This run uses the ASAP7 PDK with modified .lib files. The gates' delay, capacitance and power values were changed, so the results differ from those of the original ASAP7. The other PDK files (.lef, .gds, wire RC) are unchanged.

File: config.mk
export PLATFORM = asap7
export DESIGN_NAME = spi_slave_ctrl
export DESIGN_NICKNAME = d
export VERILOG_FILES = /design/src/rtl/spi_slave_ctrl_pkg.sv /design/src/rtl/spi_sync.sv /design/src/rtl/spi_slave_ctrl.sv
export SDC_FILE = /design/constraint.sdc
export NUM_CORES = 1
export LEC_CHECK = 0
export BC_NLDM_LIB_FILES = /design/modified/asap7sc7p5t_AO_RVT_FF_nldm_211120.lib /design/modified/asap7sc7p5t_INVBUF_RVT_FF_nldm_220122.lib /design/modified/asap7sc7p5t_OA_RVT_FF_nldm_211120.lib /design/modified/asap7sc7p5t_SIMPLE_RVT_FF_nldm_211120.lib /design/modified/asap7sc7p5t_SEQ_RVT_FF_nldm_220123.lib
export BUFFER_PORTS_ARGS = -buffer_cell BUFx3_ASAP7_75t_R
export CORE_MARGIN = 0.75
export CORE_UTILIZATION = 40
export CORNER = BC
export DETAILED_ROUTE_END_ITERATION = 6
export PLACE_DENSITY_LB_ADDON = 0.2
export REMOVE_ABC_BUFFERS = 1
export SLEW_MARGIN = 25
export SYNTH_ARGS = -nofsm -noshare
export SYNTH_HDL_FRONTEND = slang
export SYNTH_HIERARCHICAL = 1
export SYNTH_MINIMUM_KEEP_SIZE = 0
export SYNTH_SLANG_ARGS = --single-unit
File: constraint.sdc
# times in ps, capacitances in fF
create_clock -name clk -period 490 [get_ports clk]
set_clock_uncertainty 5 [all_clocks]
set_input_delay 73.5 -clock clk [delete_from_list [all_inputs] [get_ports clk]]
set_output_delay 73.5 -clock clk [all_outputs]
set_load 2 [all_outputs]
File: src/rtl/spi_slave_ctrl_pkg.sv
// spi_slave_ctrl_pkg: shared SPI command encodings, transfer limits and mode/state types.
package spi_slave_ctrl_pkg;
    localparam logic [7:0] READ_CMD         = 8'h00;
    localparam logic [7:0] WRITE_CMD        = 8'h40;
    localparam logic [7:0] READMULT_CMD     = 8'h80;
    localparam logic [7:0] WRITEMULT_CMD    = 8'hC0;
    localparam logic [7:0] CMD_BITMASK      = 8'hC0;
    localparam int         MAX_SPI_XACTIONS = 256;
    localparam bit         CPOL             = 1'b0;
    localparam bit         CPHA             = 1'b1;

    typedef enum logic [2:0] {
        SPI_MODE_NULL,
        SPI_MODE_READ,
        SPI_MODE_WRITE,
        SPI_MODE_READMULT,
        SPI_MODE_WRITEMULT
    } spi_mode_t;

    typedef enum logic [2:0] {ST_IDLE, ST_CMD, ST_ADDR, ST_DATA, ST_IGNORE} spi_state_t;

    // Any bit outside the command mask makes the command invalid.
    function automatic spi_mode_t spi_decode(input logic [7:0] i_cmd);
        logic [7:0] w_c;
        w_c = i_cmd & CMD_BITMASK;
        return ((i_cmd & ~CMD_BITMASK) != 8'd0) ? SPI_MODE_NULL      :
               (w_c == READ_CMD)                ? SPI_MODE_READ      :
               (w_c == WRITE_CMD)               ? SPI_MODE_WRITE     :
               (w_c == READMULT_CMD)            ? SPI_MODE_READMULT  :
               (w_c == WRITEMULT_CMD)           ? SPI_MODE_WRITEMULT : SPI_MODE_NULL;
    endfunction
endpackage

File: src/rtl/spi_sync.sv
// spi_sync: multi-flop synchronizer with rise/fall pulses; edges are suppressed until
// the chain holds real pin samples, so a level present at reset release is not an edge.
module spi_sync #(
    parameter int STAGES    = 2,
    parameter bit RESET_VAL = 1'b0
) (
    input  logic clk,
    input  logic rst_n,
    input  logic i_d,
    output logic o_q,
    output logic o_rise,
    output logic o_fall
);
    logic [STAGES-1:0] r_sync;
    logic [STAGES:0]   r_vld;
    logic              r_prev;

    always_ff @(posedge clk or negedge rst_n) begin
        if (!rst_n) begin
            r_sync <= {STAGES{RESET_VAL}};
            r_prev <= RESET_VAL;
            r_vld  <= '0;
        end else begin
            r_sync <= {r_sync[STAGES-2:0], i_d};
            r_prev <= r_sync[STAGES-1];
            r_vld  <= {r_vld[STAGES-1:0], 1'b1};
        end
    end

    assign o_q    = r_sync[STAGES-1];
    assign o_rise = r_vld[STAGES] & o_q & ~r_prev;
    assign o_fall = r_vld[STAGES] & ~o_q & r_prev;
endmodule

File: src/rtl/spi_slave_ctrl.sv
// spi_slave_ctrl: SPI slave (CPOL=0, CPHA=1, MSB first) turning command/address/data
// frames into one-clk register bus read/write strobes.
module spi_slave_ctrl
    import spi_slave_ctrl_pkg::*;
#(
    parameter int SYNC_STAGES = 2
) (
    input  logic       clk,
    input  logic       rst_n,
    input  logic       sclk,
    input  logic       cs_n,
    input  logic       mosi,
    output logic       miso,
    output logic       miso_oe,
    output logic [7:0] reg_addr,
    output logic [7:0] reg_wdata,
    output logic       reg_we,
    output logic       reg_re,
    input  logic [7:0] reg_rdata,
    output spi_mode_t  mode,
    output logic       busy
);
    logic       w_unused_sclk, w_unused_mosi_rise, w_unused_mosi_fall;
    logic       w_sclk_rise, w_sclk_fall, w_cs, w_cs_rise, w_cs_fall, w_mosi;
    logic       w_sample, w_drive, w_rd, w_wr, w_mult, w_last;
    logic [7:0] w_byte;
    spi_mode_t  w_cmd_mode;
    spi_state_t r_state;
    spi_mode_t  r_mode;
    logic [2:0] r_bit_cnt;
    logic [8:0] r_xact_cnt;
    logic [6:0] r_shift;
    logic [7:0] r_miso_sr, r_addr, r_wdata;
    logic       r_we, r_re, r_load, r_miso, r_miso_oe;

    spi_sync #(.STAGES(SYNC_STAGES), .RESET_VAL(1'b0)) u_sync_sclk (
        .clk(clk), .rst_n(rst_n), .i_d(sclk),
        .o_q(w_unused_sclk), .o_rise(w_sclk_rise), .o_fall(w_sclk_fall));
    spi_sync #(.STAGES(SYNC_STAGES), .RESET_VAL(1'b1)) u_sync_cs (
        .clk(clk), .rst_n(rst_n), .i_d(cs_n),
        .o_q(w_cs), .o_rise(w_cs_rise), .o_fall(w_cs_fall));
    spi_sync #(.STAGES(SYNC_STAGES), .RESET_VAL(1'b0)) u_sync_mosi (
        .clk(clk), .rst_n(rst_n), .i_d(mosi),
        .o_q(w_mosi), .o_rise(w_unused_mosi_rise), .o_fall(w_unused_mosi_fall));

    assign w_sample   = (CPOL ^ CPHA) ? w_sclk_fall : w_sclk_rise;
    assign w_drive    = (CPOL ^ CPHA) ? w_sclk_rise : w_sclk_fall;
    assign w_byte     = {r_shift, w_mosi};
    assign w_cmd_mode = spi_decode(w_byte);
    assign w_rd       = (r_mode == SPI_MODE_READ) || (r_mode == SPI_MODE_READMULT);
    assign w_wr       = (r_mode == SPI_MODE_WRITE) || (r_mode == SPI_MODE_WRITEMULT);
    assign w_mult     = (r_mode == SPI_MODE_READMULT) || (r_mode == SPI_MODE_WRITEMULT);
    assign w_last     = (r_xact_cnt + 9'd1) == (w_mult ? 9'(MAX_SPI_XACTIONS) : 9'd1);

    always_ff @(posedge clk or negedge rst_n) begin
        if (!rst_n) begin
            r_state    <= ST_IDLE;
            r_mode     <= SPI_MODE_NULL;
            r_bit_cnt  <= '0;
            r_xact_cnt <= '0;
            r_shift    <= '0;
            r_miso_sr  <= '0;
            r_addr     <= '0;
            r_wdata    <= '0;
            r_we       <= 1'b0;
            r_re       <= 1'b0;
            r_load     <= 1'b0;
            r_miso     <= 1'b0;
            r_miso_oe  <= 1'b0;
        end else begin
            r_we      <= 1'b0;
            r_re      <= 1'b0;
            r_load    <= r_re;
            r_miso_oe <= ~w_cs;
            if (r_load) begin
                r_miso_sr <= reg_rdata;
                r_miso    <= reg_rdata[7];
            end
            // Write address advances only after its strobe so it is stable during reg_we.
            if (r_we && w_mult)
                r_addr <= r_addr + 8'd1;
            if (w_cs_rise) begin
                r_state <= ST_IDLE;
                r_mode  <= SPI_MODE_NULL;
                r_miso  <= 1'b0;
            end else if (w_cs_fall) begin
                r_state    <= ST_CMD;
                r_mode     <= SPI_MODE_NULL;
                r_bit_cnt  <= '0;
                r_xact_cnt <= '0;
                r_miso     <= 1'b0;
            end else if (r_state != ST_IDLE) begin
                if (w_drive)
                    r_miso <= (r_state == ST_DATA && w_rd) ? r_miso_sr[~r_bit_cnt] : 1'b0;
                if (w_sample) begin
                    r_shift   <= w_byte[6:0];
                    r_bit_cnt <= r_bit_cnt + 3'd1;
                    if (r_bit_cnt == 3'd7) begin
                        case (r_state)
                            ST_CMD: begin
                                r_mode  <= w_cmd_mode;
                                r_state <= (w_cmd_mode == SPI_MODE_NULL) ? ST_IGNORE : ST_ADDR;
                            end
                            ST_ADDR: begin
                                r_addr  <= w_byte;
                                r_re    <= w_rd;
                                r_state <= ST_DATA;
                            end
                            ST_DATA: begin
                                r_xact_cnt <= r_xact_cnt + 9'd1;
                                if (w_wr) begin
                                    r_wdata <= w_byte;
                                    r_we    <= 1'b1;
                                end
                                if (w_last)
                                    r_state <= ST_IGNORE;
                                else if (w_rd) begin
                                    r_addr <= r_addr + 8'd1;
                                    r_re   <= 1'b1;
                                end
                            end
                            default: r_state <= r_state;
                        endcase
                    end
                end
            end
        end
    end

    assign miso      = r_miso;
    assign miso_oe   = r_miso_oe;
    assign reg_addr  = r_addr;
    assign reg_wdata = r_wdata;
    assign reg_we    = r_we;
    assign reg_re    = r_re;
    assign mode      = r_mode;
    assign busy      = (r_state != ST_IDLE);
endmodule

File: asap7_excerpts/config.mk
# Excerpt of asap7/config.mk
# A value set with ?= is a default, which the design's own settings replace.
export DONT_USE_CELLS          = *x1p*_ASAP7* *xp*_ASAP7*
export DONT_USE_CELLS          += SDF* ICG*
export IO_PLACER_H             ?= M4
export IO_PLACER_V             ?= M5
export MIN_ROUTING_LAYER       ?= M2
export MIN_CLK_ROUTING_LAYER   ?= M4
export MAX_ROUTING_LAYER       ?= M7
File: asap7_excerpts/tech.lef
# Excerpt of asap7/lef/asap7_tech_1x_201209.lef
LAYER M1
  TYPE ROUTING ;
  DIRECTION VERTICAL ;
  PITCH 0.036 ;
  WIDTH 0.018 ;
END M1
LAYER M2
  TYPE ROUTING ;
  DIRECTION HORIZONTAL ;
  WIDTH 0.018 ;
  PITCH 0.045 0.036 ;
END M2
LAYER M3
  TYPE ROUTING ;
  DIRECTION VERTICAL ;
  PITCH 0.036 ;
  WIDTH 0.018 ;
END M3
LAYER M4
  TYPE ROUTING ;
  DIRECTION HORIZONTAL ;
  PITCH 0.048 ;
  WIDTH 0.024 ;
END M4
LAYER M5
  TYPE ROUTING ;
  DIRECTION VERTICAL ;
  PITCH 0.048 ;
  WIDTH 0.024 ;
END M5
LAYER M6
  TYPE ROUTING ;
  DIRECTION HORIZONTAL ;
  PITCH 0.064 ;
  WIDTH 0.032 ;
END M6
LAYER M7
  TYPE ROUTING ;
  DIRECTION VERTICAL ;
  PITCH 0.064 ;
  WIDTH 0.032 ;
  TYPE ROUTING ;
  DIRECTION VERTICAL ;
END M7
# Excerpt of asap7/lef/asap7sc7p5t_28_R_1x_220121a.lef
SITE asap7sc7p5t
  CLASS CORE ;
  SIZE 0.054 BY 0.270 ;
END asap7sc7p5t
File: asap7_excerpts/setRC.tcl
# Excerpt of asap7/setRC.tcl
# kohm/um and fF/um, for estimates until the routed wires are extracted.
set_layer_rc -layer M2 -resistance 4.62311E-02 -capacitance 1.84542E-01
set_layer_rc -layer M3 -resistance 3.63251E-02 -capacitance 1.53955E-01
set_layer_rc -layer M4 -resistance 2.03083E-02 -capacitance 1.89434E-01
set_layer_rc -layer M5 -resistance 1.93005E-02 -capacitance 1.71593E-01
set_layer_rc -layer M6 -resistance 1.18619E-02 -capacitance 1.76146E-01
set_layer_rc -layer M7 -resistance 1.25311E-02 -capacitance 1.47030E-01
set_wire_rc -signal -resistance 3.23151E-02 -capacitance 1.73323E-01
set_wire_rc -clock -resistance 5.13971E-02 -capacitance 1.44549E-01
File: asap7_excerpts/modified/cells.lib
/* modified .lib (not the original values) */
/* Excerpt of the modified library that the flow read. It holds, for a selection of cell families,
   the type with the most instances after synthesis (run 1). It also covers part of the worst setup
   path after layout (run 1). Delay tables are given for some arcs of that path, cut to the rows and
   columns near its slews and loads. Of an arc's conditions, only those that set its delay on the
   path are kept. Further tables are examples, with their first few index points only. Units and
   nominal conditions, the same in each file, are given once. Other cells, attributes and tables are
   omitted. */
/* /design/modified/asap7sc7p5t_AO_RVT_FF_nldm_211120.lib (modified) */
library (asap7sc7p5t_AO_RVT_FF_nldm_211120) {
  delay_model : table_lookup;
  capacitive_load_unit (1,ff);
  leakage_power_unit : "1pW";
  time_unit : "1ps";
  voltage_unit : "1V";
  nom_voltage : 0.77;
  lu_table_template (delay_template_7x7_x1) {
    variable_1 : input_net_transition;
    variable_2 : total_output_net_capacitance;
  }
  cell (AO21x1_ASAP7_75t_R) {
    area : 0.08748;
    leakage_power () {
      value : 61.5113;
    }
    pin (Y) {
      direction : output;
      function : "(A1 * A2) + (B)";
    }
    pin (A1) {
      direction : input;
      capacitance : 0.651008;
      rise_capacitance : 0.651008;
      fall_capacitance : 0.642177;
    }
    pin (A2) {
      direction : input;
      capacitance : 0.665882;
      rise_capacitance : 0.665882;
      fall_capacitance : 0.665701;
    }
    pin (B) {
      direction : input;
      capacitance : 0.666186;
      rise_capacitance : 0.658159;
      fall_capacitance : 0.666186;
    }
  }
  cell (AO221x2_ASAP7_75t_R) {
    area : 0.16038;
    pin (Y) {
      direction : output;
      function : "(A1 * A2) + (B1 * B2) + (C)";
      timing () {
        related_pin : "B1";
        timing_sense : positive_unate;
        timing_type : combinational;
        when : "(A1 * !A2 * B2 * !C)";
        cell_fall (delay_template_7x7_x1) {
          index_1 ("10, 20");
          index_2 ("1.44, 2.88");
          values ( \
            "24.5976, 27.4959", \
            "27.2947, 30.193" \
          );
        }
      }
    }
    pin (A1) {
      direction : input;
      capacitance : 0.550141;
      rise_capacitance : 0.54253;
      fall_capacitance : 0.550141;
    }
    pin (A2) {
      direction : input;
      capacitance : 0.5139;
      rise_capacitance : 0.5117;
      fall_capacitance : 0.5139;
    }
    pin (B1) {
      direction : input;
      capacitance : 0.59916;
      rise_capacitance : 0.599068;
      fall_capacitance : 0.59916;
    }
    pin (B2) {
      direction : input;
      capacitance : 0.563988;
      rise_capacitance : 0.563988;
      fall_capacitance : 0.559063;
    }
    pin (C) {
      direction : input;
      capacitance : 0.560698;
      rise_capacitance : 0.553037;
      fall_capacitance : 0.560698;
    }
  }
  cell (AOI211x1_ASAP7_75t_R) {
    area : 0.17496;
    pin (Y) {
      direction : output;
      function : "(!A1 * !B * !C) + (!A2 * !B * !C)";
      timing () {
        related_pin : "A2";
        timing_sense : negative_unate;
        timing_type : combinational;
        cell_fall (delay_template_7x7_x1) {
          index_1 ("40, 80");
          index_2 ("0.72, 1.44, 2.88");
          values ( \
            "20.1872, 24.0554, 30.7366", \
            "26.1137, 31.0552, 39.5195" \
          );
        }
      }
    }
    pin (A1) {
      direction : input;
      capacitance : 0.961558;
      rise_capacitance : 0.952455;
      fall_capacitance : 0.961558;
    }
    pin (A2) {
      direction : input;
      capacitance : 1.04685;
      rise_capacitance : 1.03025;
      fall_capacitance : 1.04685;
    }
    pin (B) {
      direction : input;
      capacitance : 1.02383;
      rise_capacitance : 1.0067;
      fall_capacitance : 1.02383;
    }
    pin (C) {
      direction : input;
      capacitance : 1.11266;
      rise_capacitance : 1.11266;
      fall_capacitance : 1.11093;
    }
  }
}
/* /design/modified/asap7sc7p5t_INVBUF_RVT_FF_nldm_220122.lib (modified) */
library (asap7sc7p5t_INVBUF_RVT_FF_nldm_211120) {
  lu_table_template (delay_template_7x7_x1) {
    variable_1 : input_net_transition;
    variable_2 : total_output_net_capacitance;
  }
  cell (BUFx2_ASAP7_75t_R) {
    area : 0.0729;
    leakage_power () {
      value : 39.1404;
    }
    pin (Y) {
      direction : output;
      function : "A";
      timing () {
        related_pin : "A";
        timing_sense : positive_unate;
        timing_type : combinational;
        cell_rise (delay_template_7x7_x1) {
          index_1 ("5, 10");
          index_2 ("1.44, 2.88, 5.76");
          values ( \
            "11.1647, 13.1768, 16.7448", \
            "12.5062, 14.5133, 18.0834" \
          );
        }
      }
    }
    pin (A) {
      direction : input;
      capacitance : 0.502027;
      rise_capacitance : 0.502027;
      fall_capacitance : 0.501734;
    }
  }
  cell (INVx1_ASAP7_75t_R) {
    area : 0.04374;
    leakage_power () {
      value : 22.8313;
    }
    pin (Y) {
      direction : output;
      function : "!A";
      timing () {
        related_pin : "A";
        timing_sense : negative_unate;
        timing_type : combinational;
        cell_rise (delay_template_7x7_x1) {
          index_1 ("5, 10");
          index_2 ("0.72, 1.44, 2.88");
          values ( \
            "4.63325, 6.39499, 9.84474", \
            "5.95176, 7.89517, 11.3294" \
          );
        }
      }
    }
    pin (A) {
      direction : input;
      capacitance : 0.772599;
      rise_capacitance : 0.772556;
      fall_capacitance : 0.772599;
    }
  }
}
/* /design/modified/asap7sc7p5t_OA_RVT_FF_nldm_211120.lib (modified) */
library (asap7sc7p5t_OA_RVT_FF_nldm_211120) {
  lu_table_template (delay_template_7x7_x1) {
    variable_1 : input_net_transition;
    variable_2 : total_output_net_capacitance;
  }
  power_lut_template (power_template_7x7_x1) {
    variable_1 : input_transition_time;
    variable_2 : total_output_net_capacitance;
  }
  cell (OA21x2_ASAP7_75t_R) {
    area : 0.10206;
    leakage_power () {
      value : 72.2197;
    }
    pin (Y) {
      direction : output;
      function : "(A1 * B) + (A2 * B)";
      timing () {
        related_pin : "A1";
        timing_sense : positive_unate;
        timing_type : combinational;
        cell_rise (delay_template_7x7_x1) {
          index_1 ("5, 10");
          index_2 ("1.44, 2.88, 5.76");
          values ( \
            "10.7305, 12.4666, 15.4406", \
            "11.7331, 13.4697, 16.4413" \
          );
        }
      }
      internal_power () {
        related_pin : "B";
        when : "(!A1 * A2)";
        rise_power (power_template_7x7_x1) {
          index_1 ("5, 10");
          index_2 ("1.44, 2.88, 5.76");
          values ( \
            "0.159192, 0.166559, 0.174768", \
            "0.154866, 0.161744, 0.17039" \
          );
        }
      }
    }
    pin (A1) {
      direction : input;
      capacitance : 0.544154;
      rise_capacitance : 0.536906;
      fall_capacitance : 0.544154;
    }
    pin (A2) {
      direction : input;
      capacitance : 0.570671;
      rise_capacitance : 0.570671;
      fall_capacitance : 0.57061;
    }
    pin (B) {
      direction : input;
      capacitance : 0.559962;
      rise_capacitance : 0.559962;
      fall_capacitance : 0.553742;
    }
  }
}
/* /design/modified/asap7sc7p5t_SIMPLE_RVT_FF_nldm_211120.lib (modified) */
library (asap7sc7p5t_SIMPLE_RVT_FF_nldm_250407) {
  lu_table_template (delay_template_7x7) {
    variable_1 : input_net_transition;
    variable_2 : total_output_net_capacitance;
  }
  power_lut_template (power_template_7x7) {
    variable_1 : input_transition_time;
    variable_2 : total_output_net_capacitance;
  }
  cell (AND3x1_ASAP7_75t_R) {
    area : 0.08748;
    cell_leakage_power : 27.7274;
    leakage_power () {
      value : 27.7274;
    }
    pin (Y) {
      direction : output;
      function : "(A * B * C)";
      timing () {
        related_pin : "A";
        timing_sense : positive_unate;
        timing_type : combinational;
        cell_rise (delay_template_7x7) {
          index_1 ("5, 10");
          index_2 ("0.72, 1.44, 2.88");
          values ( \
            "15.8741, 18.454, 22.8594", \
            "17.1396, 19.7052, 24.1037" \
          );
        }
      }
    }
    pin (A) {
      direction : input;
      capacitance : 0.640256;
      rise_capacitance : 0.639374;
      fall_capacitance : 0.640256;
    }
    pin (B) {
      direction : input;
      capacitance : 0.600198;
      rise_capacitance : 0.600198;
      fall_capacitance : 0.58925;
    }
    pin (C) {
      direction : input;
      capacitance : 0.632509;
      rise_capacitance : 0.632509;
      fall_capacitance : 0.620808;
    }
  }
  cell (NAND2x1_ASAP7_75t_R) {
    area : 0.08748;
    cell_leakage_power : 31.3998;
    leakage_power () {
      value : 31.3998;
    }
    pin (Y) {
      direction : output;
      function : "(!A) + (!B)";
      timing () {
        related_pin : "A";
        timing_sense : negative_unate;
        timing_type : combinational;
        cell_rise (delay_template_7x7) {
          index_1 ("5, 10");
          index_2 ("0.72, 1.44");
          values ( \
            "6.35905, 8.0009", \
            "7.70306, 9.35472" \
          );
        }
      }
      internal_power () {
        related_pin : "B";
        rise_power (power_template_7x7) {
          index_1 ("5, 10");
          index_2 ("0.72, 1.44");
          values ( \
            "0.266762, 0.291657", \
            "0.243302, 0.264902" \
          );
        }
      }
    }
    pin (A) {
      direction : input;
      capacitance : 0.971082;
      rise_capacitance : 0.971082;
      fall_capacitance : 0.940779;
    }
    pin (B) {
      direction : input;
      capacitance : 0.972495;
      rise_capacitance : 0.971046;
      fall_capacitance : 0.972495;
    }
  }
  cell (NOR2x1_ASAP7_75t_R) {
    area : 0.08748;
    cell_leakage_power : 36.2396;
    leakage_power () {
      value : 36.2396;
    }
    pin (Y) {
      direction : output;
      function : "(!A * !B)";
    }
    pin (A) {
      direction : input;
      capacitance : 1.19838;
      rise_capacitance : 1.15803;
      fall_capacitance : 1.19838;
    }
    pin (B) {
      direction : input;
      capacitance : 1.21461;
      rise_capacitance : 1.21461;
      fall_capacitance : 1.21245;
    }
  }
  cell (NOR2x2_ASAP7_75t_R) {
    area : 0.1458;
    pin (Y) {
      direction : output;
      function : "(!A * !B)";
      timing () {
        related_pin : "B";
        timing_sense : negative_unate;
        timing_type : combinational;
        cell_rise (delay_template_7x7) {
          index_1 ("10, 20");
          index_2 ("1.44, 2.88");
          values ( \
            "8.00397, 10.2501", \
            "9.90555, 12.8808" \
          );
        }
      }
    }
    pin (A) {
      direction : input;
      capacitance : 2.31914;
      rise_capacitance : 2.24266;
      fall_capacitance : 2.31914;
    }
    pin (B) {
      direction : input;
      capacitance : 2.44924;
      rise_capacitance : 2.44924;
      fall_capacitance : 2.4446;
    }
  }
  cell (OR3x1_ASAP7_75t_R) {
    area : 0.08748;
    cell_leakage_power : 48.0524;
    leakage_power () {
      value : 48.0524;
    }
    pin (Y) {
      direction : output;
      function : "(A) + (B) + (C)";
    }
    pin (A) {
      direction : input;
      capacitance : 0.555641;
      rise_capacitance : 0.555641;
      fall_capacitance : 0.554597;
    }
    pin (B) {
      direction : input;
      capacitance : 0.521209;
      rise_capacitance : 0.511241;
      fall_capacitance : 0.521209;
    }
    pin (C) {
      direction : input;
      capacitance : 0.549328;
      rise_capacitance : 0.538189;
      fall_capacitance : 0.549328;
    }
  }
  cell (OR3x2_ASAP7_75t_R) {
    area : 0.10206;
    pin (Y) {
      direction : output;
      function : "(A) + (B) + (C)";
      timing () {
        related_pin : "C";
        timing_sense : positive_unate;
        timing_type : combinational;
        cell_fall (delay_template_7x7) {
          index_1 ("20, 40");
          index_2 ("5.76, 11.52");
          values ( \
            "24.9546, 30.6593", \
            "27.1752, 32.9133" \
          );
        }
      }
    }
    pin (A) {
      direction : input;
      capacitance : 0.556385;
      rise_capacitance : 0.556385;
      fall_capacitance : 0.555506;
    }
    pin (B) {
      direction : input;
      capacitance : 0.521164;
      rise_capacitance : 0.511098;
      fall_capacitance : 0.521164;
    }
    pin (C) {
      direction : input;
      capacitance : 0.546897;
      rise_capacitance : 0.535813;
      fall_capacitance : 0.546897;
    }
  }
  cell (TIEHIx1_ASAP7_75t_R) {
    area : 0.04374;
    cell_leakage_power : 0.700525;
    leakage_power () {
      value : 0.700525;
    }
    pin (H) {
      direction : output;
      function : "1";
    }
  }
  cell (XNOR2x1_ASAP7_75t_R) {
    area : 0.17496;
    pin (Y) {
      direction : output;
      function : "(A * B) + (!A * !B)";
      timing () {
        related_pin : "B";
        timing_sense : positive_unate;
        timing_type : combinational;
        when : "A";
        cell_fall (delay_template_7x7) {
          index_1 ("20, 40");
          index_2 ("0.72, 1.44");
          values ( \
            "17.6183, 19.369", \
            "21.9154, 23.7202" \
          );
        }
      }
    }
    pin (A) {
      direction : input;
      capacitance : 1.2441;
      rise_capacitance : 1.21107;
      fall_capacitance : 1.2441;
    }
    pin (B) {
      direction : input;
      capacitance : 1.25744;
      rise_capacitance : 1.24686;
      fall_capacitance : 1.25744;
    }
  }
  cell (XNOR2x2_ASAP7_75t_R) {
    area : 0.16038;
    cell_leakage_power : 80.2698;
    leakage_power () {
      value : 80.2698;
    }
    pin (Y) {
      direction : output;
      function : "(A * B) + (!A * !B)";
    }
    pin (A) {
      direction : input;
      capacitance : 0.800858;
      rise_capacitance : 0.796114;
      fall_capacitance : 0.800858;
    }
    pin (B) {
      direction : input;
      capacitance : 0.750612;
      rise_capacitance : 0.750612;
      fall_capacitance : 0.679481;
    }
  }
  cell (XOR2x1_ASAP7_75t_R) {
    area : 0.17496;
    pin (Y) {
      direction : output;
      function : "(A * !B) + (!A * B)";
      timing () {
        related_pin : "A";
        timing_sense : positive_unate;
        timing_type : combinational;
        when : "!B";
        cell_rise (delay_template_7x7) {
          index_1 ("5, 10, 20, 40");
          index_2 ("2.88, 5.76, 11.52");
          values ( \
            "19.0064, 26.5919, 41.4667", \
            "20.5017, 28.0907, 42.9864", \
            "22.9318, 30.5262, 45.4375", \
            "26.1564, 33.746, 48.6801" \
          );
        }
      }
    }
    pin (A) {
      direction : input;
      capacitance : 1.25833;
      rise_capacitance : 1.25833;
      fall_capacitance : 1.2489;
    }
    pin (B) {
      direction : input;
      capacitance : 1.25572;
      rise_capacitance : 1.25572;
      fall_capacitance : 1.21028;
    }
  }
}
/* /design/modified/asap7sc7p5t_SEQ_RVT_FF_nldm_220123.lib (modified) */
library (asap7sc7p5t_SEQ_RVT_FF_nldm_220123) {
  lu_table_template (delay_template_7x7) {
    variable_1 : input_net_transition;
    variable_2 : total_output_net_capacitance;
  }
  power_lut_template (passive_power_template_7x1) {
    variable_1 : input_transition_time;
  }
  cell (DFFASRHQNx1_ASAP7_75t_R) {
    area : 0.37908;
    leakage_power () {
      value : 101.056;
    }
    pin (QN) {
      direction : output;
      function : "IQN";
      timing () {
        related_pin : "CLK";
        timing_sense : non_unate;
        timing_type : rising_edge;
        cell_fall (delay_template_7x7) {
          index_1 ("10, 20");
          index_2 ("2.88, 5.76, 11.52");
          values ( \
            "31.8744, 38.2304, 48.4837", \
            "33.7254, 40.0818, 50.3333" \
          );
        }
      }
    }
    pin (CLK) {
      direction : input;
      capacitance : 0.558499;
      rise_capacitance : 0.558499;
      fall_capacitance : 0.558283;
      internal_power () {
        when : "(!D * !RESETN * !SETN * !QN)";
        rise_power (passive_power_template_7x1) {
          index_1 ("5, 10, 20");
          values ( \
            "0.291015, 0.286804, 0.282726" \
          );
        }
      }
    }
    pin (D) {
      direction : input;
      capacitance : 0.692006;
      rise_capacitance : 0.692006;
      fall_capacitance : 0.688767;
    }
    pin (RESETN) {
      direction : input;
      capacitance : 0.891229;
      rise_capacitance : 0.891229;
      fall_capacitance : 0.888336;
    }
    pin (SETN) {
      direction : input;
      capacitance : 1.29255;
      rise_capacitance : 1.28994;
      fall_capacitance : 1.29255;
    }
    ff (IQN,IQNN) {
      clear : "!SETN";
      clocked_on : "CLK";
      next_state : "!D";
      preset : "!RESETN";
    }
  }
}
# results with the modified .lib
* The excerpt's cells in the synthesized netlist (run 1)
** Instances and area
- DFFASRHQNx1 :: number 72, total area 27.294 um^2
- INVx1 :: number 59, total area 2.581 um^2
- NAND2x1 :: number 32, total area 2.799 um^2
- AO21x1 :: number 29, total area 2.537 um^2
- OA21x2 :: number 27, total area 2.756 um^2
- OR3x1 :: number 16, total area 1.400 um^2
- BUFx2 :: number 16, total area 1.166 um^2
- NOR2x1 :: number 13, total area 1.137 um^2
- AND3x1 :: number 11, total area 0.962 um^2
- XNOR2x2 :: number 6, total area 0.962 um^2
- AOI211x1 :: number 4, total area 0.700 um^2
- TIEHIx1 :: number 4, total area 0.175 um^2
- XNOR2x1 :: number 1, total area 0.175 um^2
- XOR2x1 :: number 1, total area 0.175 um^2
- AO221x2 :: number 1, total area 0.160 um^2
- NOR2x2 :: number 1, total area 0.146 um^2
- OR3x2 :: number 1, total area 0.102 um^2
- other types (28) :: number 106, total area 12.233 um^2
- all cells :: number 400, total area 57.460 um^2

* Worst setup path after layout (run 1), arc by arc
With extracted wires. A load is pins plus wire; the timer also models wire resistance, so a delay can differ from the table's value at that load.
** Launch
- Path type :: register to register
- Clock arrival at the launching flip-flop :: 39.7 ps
** Arc by arc
- DFFASRHQNx1 :: pins CLK->QN, edge in and out rise->fall, input wire delay 0.0 ps, slew at the input 14.7 ps, fanout 7, load capacitance 5.07 fF, cell delay 37.3 ps, output arrival 77.0 ps
- OR5x1 :: pins D->Y, edge in and out fall->fall, input wire delay 0.5 ps, slew at the input 26.1 ps, fanout 6, load capacitance 5.66 fF, cell delay 36.3 ps, output arrival 113.8 ps
- OR3x2 :: pins C->Y, edge in and out fall->fall, input wire delay 0.7 ps, slew at the input 27.4 ps, fanout 5, load capacitance 6.18 fF, cell delay 25.8 ps, output arrival 140.4 ps
- NOR2x2 :: pins B->Y, edge in and out fall->rise, input wire delay 0.6 ps, slew at the input 16.9 ps, fanout 3, load capacitance 2.67 fF, cell delay 11.6 ps, output arrival 152.5 ps
- XOR2x1 :: pins A->Y, edge in and out rise->rise, input wire delay 0.2 ps, slew at the input 15.4 ps, fanout 4, load capacitance 3.51 fF, cell delay 23.3 ps, output arrival 176.0 ps
- AO21x2 :: pins A1->Y, edge in and out rise->rise, input wire delay 0.4 ps, slew at the input 27.4 ps, fanout 12, load capacitance 11.45 fF, cell delay 31.5 ps, output arrival 208.0 ps
- AOI211x1 :: pins A2->Y, edge in and out rise->fall, input wire delay 2.2 ps, slew at the input 40.6 ps, fanout 1, load capacitance 1.35 fF, cell delay 23.7 ps, output arrival 233.8 ps
- XNOR2x1 :: pins B->Y, edge in and out fall->fall, input wire delay 0.1 ps, slew at the input 29.8 ps, fanout 1, load capacitance 0.70 fF, cell delay 19.7 ps, output arrival 253.6 ps
- AO221x2 :: pins B1->Y, edge in and out fall->fall, input wire delay 0.1 ps, slew at the input 11.2 ps, fanout 1, load capacitance 0.72 fF, cell delay 23.4 ps, output arrival 277.1 ps
** At the end point
- Arrival time :: 277.1 ps
- Data required time :: 522.1 ps
- Path slack :: 245.0 ps

# results with the modified .lib
==> results.sh, run 1 <==
export IMPL_status="finished, final reports clean"
export IMPL_pwr_share_comb=0.163
export IMPL_htreeDepth=3
export IMPL_cts_resized=0
export IMPL_p_leak_nw=18.40
export IMPL_vdd_ir_drop_worst_mv=2.137
export IMPL_seqCellArea_sq_um=25.78
export IMPL_post_dp_cell_area_sq_um=62.21
export IMPL_cp_start_kind="flop"
export IMPL_power_density_mw_per_mm2=6119
export IMPL_dp_cells=557
export IMPL_netlist_instances=390
export IMPL_cts_tree="done"
export IMPL_drive_gt1_frac=0.2752
export IMPL_setup_tns_ps=0
export IMPL_hp_class="reg2reg"
export IMPL_path_clk_slew_ps=15
export IMPL_grt_pass1_wl_microns=1631
export IMPL_crit_chain="OR5x1 > OR3x2 > NOR2x2 > XOR2x1 > AO21x2 > AOI211x1 > XNOR2x1 > AO221x2"
export IMPL_cts_inserted_buffers=9
export IMPL_io_buffers=36
export IMPL_p_int_uw=236.9
export IMPL_overflow=0
export IMPL_worst_pin_slew_ps=195.2
export IMPL_cap_viol_max_count=0
export IMPL_drt_iter0_drc=93
export IMPL_viasPerCell=6.476
export IMPL_p_switching_uw=152.6
export IMPL_fmax_mhz=4082
export IMPL_gr_usage_all_layers=0.07285
export IMPL_rsz0062_at_grt="no"
export IMPL_critPathKind="reg2reg"
export IMPL_dieHeight_microns=13.27
export IMPL_start_util=0.4076
export IMPL_die_area_sq_um=176.2
export IMPL_r2r_setup_slack_ps=245
export IMPL_setup_viol=0
export IMPL_fin_area_sq_um=63.64
export IMPL_hold_buffers=0
export IMPL_syn_to_final_growth_pct=14.78
export IMPL_cts_setup_buffers=0
export IMPL_slew_violations=0
export IMPL_dr_pass1_iters=2
export IMPL_switching_share=0.3917
export IMPL_cp_slowest_cell="DFFASRHQNx1"
export IMPL_syn_cell_area_sq_um=55.45
export IMPL_die_x_microns=13.27
export IMPL_utilization=0.4678
export IMPL_syn_area_per_cell_sq_um=0.1422
export IMPL_first_global_vias=3363
export IMPL_crit_family="compound AO/OA/AOI/OAI gates"
export IMPL_critPathMaxFanout=12
export IMPL_globalplace_congestion=0.5415
export IMPL_fillerInstances=728
export IMPL_end_kind="flop"
export IMPL_num_rows=43
export IMPL_yosys_warnings=35
export IMPL_hpwl_microns=722.2
export IMPL_diodes=0
export IMPL_multiInputGateArea_sq_um=24.89
export IMPL_dr_total_vias=3711
export IMPL_critPathRequiredTime_ps=522
export IMPL_boundaryPins=37
export IMPL_core_area_sq_um=136.0
export IMPL_drt_total_wl_microns=998
export IMPL_fin_crit_ps=245.0
export IMPL_arrival_ps=277
export IMPL_grt_max_degree=69
export IMPL_num_nets_final=495
export IMPL_hold_viol=0
export IMPL_clockPowerShare=0.380
export IMPL_cts_sinks=68
export IMPL_drc=0
export IMPL_ant_nets=0
export IMPL_wire_per_inst_microns=1.742
export IMPL_clockRootBuffer="BUFx4"
export IMPL_insertion_delay_ps=41
export IMPL_ctsLongestPathBuffers=2
export IMPL_p_seq_frac=0.457
export IMPL_whs_ps=14.92
export IMPL_worst_path_buf_inv=0
export IMPL_cp_slowest_stage_delay_ps=37
export IMPL_fin_crit_sh=0.5000
export IMPL_relSlewSlack=0.3899
export IMPL_final_cells=573
-- cell usage in the layout (no fill, tap or decap), types with 11 or more instances in the layout --
master / count
NAND2x1: 32
OR3x1: 16
OA21x2: 27
AND3x1: 11
OAI21x1: 15
AO21x1: 29
TIEHIx1: 70
NOR2x1: 13
BUFx3: 36
DFFASRHQNx1: 68
INVx1: 56
-- through the flow --
stage / worst slack [ps] / total power, mW
final: 245.0 / 0.3895
after global routing: 236.0 / 0.4055
after CTS: 245.7 / 0.3926
after detailed placement: 248.2 / 0.2453
after global placement: 250.8 / 0.2442
after floorplan: 261.6 / 0.2252
-- state kept, by name (all words and copies together), names as in the netlist, 3 cells and up --
register / cells
mode: 3
r_bit_cnt: 3
r_miso_sr: 8
r_shift: 7
r_state: 3
r_xact_cnt: 9
reg_addr: 8
reg_wdata: 8
u_sync_cs/r_vld: 3
u_sync_sclk/r_vld: 3
-- power by group through the flow --
| stage | clock network (mW) | registers [mW] | logic, mW |
|---|---|---|---|
| 4_1_cts | 0.150 | 0.178 | 0.0637 |
| 3_3_place_gp | 0 | 0.181 | 0.0627 |
| 2_1_floorplan | 0 | 0.175 | 0.0499 |
| 5_1_grt | 0.158 | 0.180 | 0.0672 |
| 6_report | 0.148 | 0.178 | 0.0634 |
| 3_5_place_dp | 0 | 0.182 | 0.0635 |
-- metal layers --
metal | share of wire | up-vias | wire length [microns] | track usage
M1 | - | 1416 | - | -
M2 | 0.41 | 2087 | 412 | 0.1721
M3 | 0.48 | 180 | 484 | 0.1377
M4 | 0.076 | 28 | 76 | 0.02317
M5 | 0.025 | 0 | 25 | 0.02595
M6 | 0 | 0 | 0 | 0
M7 | 0 | - | 0 | 0
-- path summary, 6_finish.rpt --
path	endpoint	depth (start not counted)	start
max in group asynchronous	u_sync_cs/r_prev	1	rst_n
worst min register to register	u_sync_cs/r_sync[1]	1	u_sync_cs/r_sync[0]
worst max-delay path	reg_addr[6]	8	r_xact_cnt[0]
worst max register to register	reg_addr[6]	8	r_xact_cnt[0]
min in group asynchronous	u_sync_cs/r_vld[1]	1	rst_n
worst min-delay path	u_sync_cs/r_sync[1]	1	u_sync_cs/r_sync[0]
-- cell type report --
type / instances / share of cell area
Tie cell: 70 / 0.04811
Multi-Input combinational cell: 236 / 0.3911
Tap cell: 86 / 0.03940
Clock inverter: 7 / 0.008018
Sequential cell: 68 / 0.4050
Clock buffer: 9 / 0.01443
Inverter: 61 / 0.04444
Timing Repair Buffer: 36 / 0.04948
Power figures use the tool's default switching activity.
==> run 2, diff against run 1 <==
==> constraint.sdc (replaced) <==
# times in ps, capacitances in fF
create_clock -name clk -period 220 [get_ports clk]
set_clock_uncertainty 5 [all_clocks]
set_input_delay 33 -clock clk [delete_from_list [all_inputs] [get_ports clk]]
set_output_delay 33 -clock clk [all_outputs]
set_load 2 [all_outputs]
# results with the modified .lib
==> results.sh, run 2 (same netlist as run 1, synthesis figures left out) <==
export IMPL_drc=0
export IMPL_critPathKind="reg2reg"
export IMPL_ant_nets=0
export IMPL_layout_common_cells="70 x TIEHIx1, 68 x DFFASRHQNx1, 56 x INVx1, 51 x BUFx3, 32 x NAND2x1"
export IMPL_globalplace_congestion=0.5386
export IMPL_fin_crit_ps=211.7
export IMPL_critPathMaxFanout=7
export IMPL_r2r_start="r_xact_cnt[4]"
export IMPL_core_area_sq_um=136.0
export IMPL_diodes=0
export IMPL_hpwl_microns=748.4
export IMPL_insertion_delay_ps=41
export IMPL_setup_viol=0
export IMPL_cp_slowest_stage_delay_ps=32
export IMPL_power_density_mw_per_mm2=13600
export IMPL_num_rows=43
export IMPL_syn_to_final_growth_pct=19.41
export IMPL_cap_viol_max_count=0
export IMPL_worst_pin_slew_ps=112.3
export IMPL_io_buffers=36
export IMPL_drive_gt1_frac=0.3172
export IMPL_end_kind="flop"
export IMPL_grt_m3_usage=0.1464
export IMPL_crit_family="simple AND/OR/NAND/NOR gates"
export IMPL_drt_total_wl_microns=1024
export IMPL_path_clk_slew_ps=15
export IMPL_dp_slack_ps=10.53
export IMPL_worst_path_buf_inv=1
export IMPL_cp_start_kind="flop"
export IMPL_top_register="r_xact_cnt"
export IMPL_finalWorstSetupSlack_ps=8.254
export IMPL_status="finished, final reports clean"
export IMPL_fillerInstances=756
export IMPL_vdd_ir_drop_worst_mv=4.797
export IMPL_first_global_vias=3645
export IMPL_hold_start="reg_rdata[1]"
export IMPL_cp_slowest_cell="DFFASRHQNx1"
export IMPL_cts_setup_buffers=0
export IMPL_busiest_layer="M2"
export IMPL_fin_area_sq_um=66.21
export IMPL_fin_crit_sh=0.9625
export IMPL_dieHeight_microns=13.27
export IMPL_slew_violations=0
export IMPL_crit_chain="OR5x1 > OR3x2 > NOR2x2 > XOR2x1 > AO21x2 > BUFx3 > OR3x1 > AO21x1 > AOI22x1"
export IMPL_cts_sinks=68
export IMPL_boundaryPins=37
export IMPL_ctsLongestPathBuffers=2
export IMPL_hp_class="in2reg"
export IMPL_viasPerCell=6.368
export IMPL_arrival_ps=238
export IMPL_num_nets_final=525
export IMPL_critPathRequiredTime_ps=246
export IMPL_use_m2=0.1797
export IMPL_drt_iter0_drc=93
export IMPL_utilization=0.4867
export IMPL_final_common_cell="TIEHIx1"
export IMPL_die_x_microns=13.27
export IMPL_grt_max_degree=47
export IMPL_clockRootBuffer="BUFx4"
export IMPL_grtUsagem4=0.02362
export IMPL_htreeDepth=3
export IMPL_gr_usage_all_layers=0.07675
export IMPL_crit_start="r_xact_cnt[4]"
export IMPL_dr_total_vias=3840
export IMPL_grt_pass1_wl_microns=1727
export IMPL_hold_viol=0
export IMPL_wire_per_inst_microns=1.698
export IMPL_whs_ps=5.016
export IMPL_die_area_sq_um=176.2
export IMPL_dr_pass1_iters=3
export IMPL_start_util=0.4076
export IMPL_cts_tree="done"
export IMPL_p_leak_nw=19.61
export IMPL_rsz0062_at_grt="no"
export IMPL_relSlewSlack=0.6491
export IMPL_cts_inserted_buffers=9
export IMPL_overflow=0
export IMPL_fmax_mhz=4723
export IMPL_largest_reg_flops=9
export IMPL_post_dp_cell_area_sq_um=63.67
==> run 2: cell types whose count changed in the layout (fill, tap and decap cells not counted) <==
cell	delta
BUFx2	+14
BUFx3	+15
BUFx6f	+3
INVx3	+1
INVx4	-2
INVx5	-1
==> run 2: metrics by stage <==
step / total power [mW] / TNS (ps) / std cells
global placement: 0.5533 / 0 / 573
detailed placement: 0.5549 / 0 / 573
floorplan: 0.5016 / -8.435 / 435
CTS: 0.9099 / 0 / 603
global route: 0.9375 / 0 / 603
finish: 0.9006 / 0 / 603
==> run 2: what timing repair did <==
item / 4_1_cts / 5_1_grt
endpoints found under the hold margin: 11 / 0
hold buffers: 14 / 0
resized for setup: 0 / 0
==> run 2: worst paths after layout <==
path,endpoint,slack (ps),cells after the start
max in group asynchronous,reg_wdata[1],143,2
max,reg_addr[1],8,9
min reg2reg,u_sync_cs/r_sync[1],16,1
max reg2reg,reg_addr[1],8,9
min,r_miso_sr[1],5,4
min in group asynchronous,u_sync_cs/r_vld[0],9,1
==> run 2: cell type report <==
cell class,instances,area [sq um],area share
Sequential cell,68,25.78,0.3893
Multi-Input combinational cell,236,24.89,0.3759
Timing Repair Buffer,66,5.628,0.08500
Inverter,61,2.829,0.04272
Tap cell,86,2.508,0.03788
Clock buffer,11,1.210,0.01828
Clock inverter,5,0.3062,0.004625
Tie cell,70,3.062,0.04625
==> run 2: tightest hold or removal path, delay by kind of cell <==
family                 cells  cell delay, ps
buffers and inverters      2              19
AO/OA/AOI/OAI              1               3
AND/OR/NAND/NOR            1               5
==> run 2: power breakdown <==
part	internal [mW]	total (mW)	switching, mW
Clock	0.168	0.348	0.181
Combinational	0.0811	0.167	0.0858
Sequential	0.323	0.385	0.0624
==> run 2: metal layers <==
metal / wire length [microns] / vias to the layer above
M2: 417 / 2172
M5: 27 / 0
M7: 0 / -
M6: 0 / 0
M1: - / 1478
M3: 503 / 164
M4: 75 / 26
==> run 3, diff against run 2 <==
--- a/config.mk
+++ b/config.mk
@@ -16,6 +16,4 @@
 export SLEW_MARGIN = 25
 export SYNTH_ARGS = -nofsm -noshare
 export SYNTH_HDL_FRONTEND = slang
-export SYNTH_HIERARCHICAL = 1
-export SYNTH_MINIMUM_KEEP_SIZE = 0
 export SYNTH_SLANG_ARGS = --single-unit
# results with the modified .lib
==> results.sh, run 3 <==
export IMPL_netlist_instances=391
export IMPL_p_int_uw=561.7
export IMPL_fin_crit_sh=0.9036
export IMPL_hold_viol=0
export IMPL_status="finished, final reports clean"
export IMPL_drc=0
export IMPL_clockRootBuffer="BUFx4"
export IMPL_post_dp_cell_area_sq_um=61.76
export IMPL_critPathRequiredTime_ps=246
export IMPL_cts_inserted_buffers=9
export IMPL_viasPerCell=6.436
export IMPL_synth_seq_area_share=0.4559
export IMPL_ctsLongestPathBuffers=2
export IMPL_syn_area_per_cell_sq_um=0.1382
export IMPL_grt_max_degree=49
export IMPL_start_util=0.4105
export IMPL_top_register="r_xact_cnt"
export IMPL_worst_path_buf_inv=0
export IMPL_finalWorstSetupSlack_ps=21.20
export IMPL_multiInputGateArea_sq_um=25.14
export IMPL_async_flop_share=1.000
export IMPL_synth_top_area_frac=0.4559
export IMPL_insertion_delay_ps=40
export IMPL_overflow=0
export IMPL_p_leak_nw=19.33
export IMPL_hpwl_microns=714.9
export IMPL_p_total_uw=881.9
export IMPL_boundaryPins=37
export IMPL_hp_class="in2reg"
export IMPL_ys_top_cells_by_count="65 x DFFASRHQNx1, 58 x INVx1, 42 x AO21x1"
export IMPL_synthTopCellsByArea="DFFASRHQNx1 46%, AO21x1 6.8%, OA21x2 6.4%"
export IMPL_syn_to_final_growth_pct=19.02
export IMPL_vdd_ir_drop_worst_mv=4.426
export IMPL_clockPowerShare=0.410
export IMPL_critPathKind="reg2reg"
export IMPL_wl_m3_microns=510
export IMPL_relSlewSlack=0.5711
export IMPL_syn_cell_area_sq_um=54.05
export IMPL_fin_area_sq_um=64.33
export IMPL_rsz0062_at_grt="no"
export IMPL_p_switching_uw=320.1
export IMPL_cts_resized=0
export IMPL_crit_family="compound AO/OA/AOI/OAI gates"
export IMPL_dp_slack_ps=23.85
export IMPL_arrival_ps=225
export IMPL_p_seq_frac=0.377
export IMPL_num_rows=42
export IMPL_top_layer_used="M5"
export IMPL_diodes=0
export IMPL_setup_tns_ps=0
export IMPL_dieHeight_microns=13.12
export IMPL_dp_cells=567
export IMPL_globalplace_congestion=0.5812
export IMPL_m4_length_microns=75
export IMPL_switching_share=0.3630
export IMPL_yosys_cell_count_top_type="DFFASRHQNx1"
export IMPL_pwr_share_comb=0.212
export IMPL_power_density_mw_per_mm2=13710
export IMPL_largest_reg_flops=9
export IMPL_drt_iter0_drc=81
export IMPL_path_clk_slew_ps=16
export IMPL_cts_tree="done"
export IMPL_htreeDepth=3
export IMPL_fillerInstances=702
export IMPL_end_kind="flop"
export IMPL_final_cells=596
export IMPL_yosys_warnings=1
export IMPL_gr_usage_all_layers=0.07450
export IMPL_synth_flop_cell="DFFASRHQNx1"
export IMPL_die_area_sq_um=172.2
export IMPL_fmax_mhz=5030
export IMPL_yosys_area_top_type="DFFASRHQNx1"
export IMPL_first_global_vias=3543
export IMPL_seqCellArea_sq_um=24.64
export IMPL_fin_crit_ps=198.8
export IMPL_ys_seq_elements=65
export IMPL_dr_pass1_iters=3
export IMPL_drive_gt1_frac=0.2891
export IMPL_crit_chain="NOR2x1 > AO221x1 > AOI22x1 > AO211x2 > AND2x4 > AO221x2"
export IMPL_m2Wirelength_microns=379
export IMPL_num_nets_final=520
export IMPL_dr_total_vias=3836
export IMPL_core_area_sq_um=131.7
export IMPL_grt_pass1_wl_microns=1656
export IMPL_worst_pin_slew_ps=137.3
export IMPL_setup_viol=0
export IMPL_drt_total_wl_microns=995
export IMPL_ant_nets=0
export IMPL_critPathMaxFanout=10
export IMPL_synth_cell_type_count=38
export IMPL_cap_viol_max_count=0
export IMPL_die_x_microns=13.12
export IMPL_wire_per_inst_microns=1.669
export IMPL_utilization=0.4886
export IMPL_cp_slowest_cell="DFFASRHQNx1"
export IMPL_cts_sinks=65
export IMPL_io_buffers=36
export IMPL_slew_violations=0
export IMPL_final_common_cell="TIEHIx1"
export IMPL_cp_start_kind="flop"
export IMPL_whs_ps=1.929
export IMPL_layout_common_cells="66 x TIEHIx1, 65 x DFFASRHQNx1, 58 x INVx1, 45 x BUFx3, 42 x AO21x1"
export IMPL_cp_slowest_stage_delay_ps=43
## run 3: cell count changes in the layout (fill, tap and decap cells not counted), sizes merged, moves of 4 or more
| cell | change |
|---|---|
| TIEHI | -4 |
| AO21 | +12 |
| AOI21 | -8 |
| NAND2 | +6 |
| AO32 | +10 |
| OA21 | +7 |
| BUF | -7 |
| OA211 | -4 |
| OR2 | -4 |
## run 3: worst register-to-register path: cells and delay by family, from the launching register on
| family | cells | stage delay, ps |
|---|---|---|
| AO/OA/AOI/OAI | 4 | 98 |
| AND/OR/NAND/NOR | 2 | 45 |
| flip-flops | 1 | 43 |
## run 3: metal layers
layer | vias to the layer above | track usage
M7 | - | 0
M3 | 193 | 0.1510
M2 | 2122 | 0.1602
M6 | 0 | 0
M4 | 31 | 0.02237
M1 | 1490 | -
M5 | 0 | 0.03135
## run 3: logic make-up (layout without fill, tap and decap cells)
group / after synthesis / count (layout) / share of synthesized area
other: 1 / 66 / 0.0008093
buffers and inverters: 78 / 134 / 0.07823
AO/OA/AOI/OAI: 119 / 119 / 0.2339
AND/OR/NAND/NOR: 118 / 118 / 0.2015
XOR/XNOR: 10 / 10 / 0.02967
flip-flops: 65 / 65 / 0.4559
## run 3: timing repair
action                                 4_1_cts  5_1_grt
hold buffers                                13        0
endpoints found under the hold margin       10        0
setup buffers                                0        0
## run 3: worst paths after layout
| kind | start | endpoint | slack (ps) | depth (start not counted) |
|---|---|---|---|---|
| setup / recovery | r_xact_cnt[0] | r_state[1] | 21 | 6 |
| hold / removal | reg_rdata[7] | r_miso_sr[7] | 2 | 3 |
| setup reg to reg | r_xact_cnt[0] | r_state[1] | 21 | 6 |
| hold reg to reg | u_sync_cs.r_sync[0] | u_sync_cs.r_sync[1] | 17 | 1 |
| max in group asynchronous | rst_n | u_sync_cs.r_prev | 148 | 1 |
| min in group asynchronous | rst_n | r_shift[3] | 6 | 1 |
## run 3: layout make-up
| class | instances | area share |
|---|---|---|
| clock buffers | 12 | 0.02017 |
| clock inverters | 4 | 0.004986 |
| inverters | 60 | 0.04125 |
| multi-input cells | 247 | 0.3908 |
| flip-flops and latches | 65 | 0.3830 |
| well taps | 84 | 0.03808 |
| tie cells | 66 | 0.04488 |
| repair buffers | 58 | 0.07684 |
## run 3: power groups by stage
stage / clock [mW] / sequential (mW) / combinational [mW]
floorplan: 0 / 0.345 / 0.124
global placement: 0 / 0.339 / 0.181
detailed placement: 0 / 0.340 / 0.181
CTS: 0.368 / 0.333 / 0.188
global route: 0.382 / 0.335 / 0.199
finish: 0.362 / 0.333 / 0.187
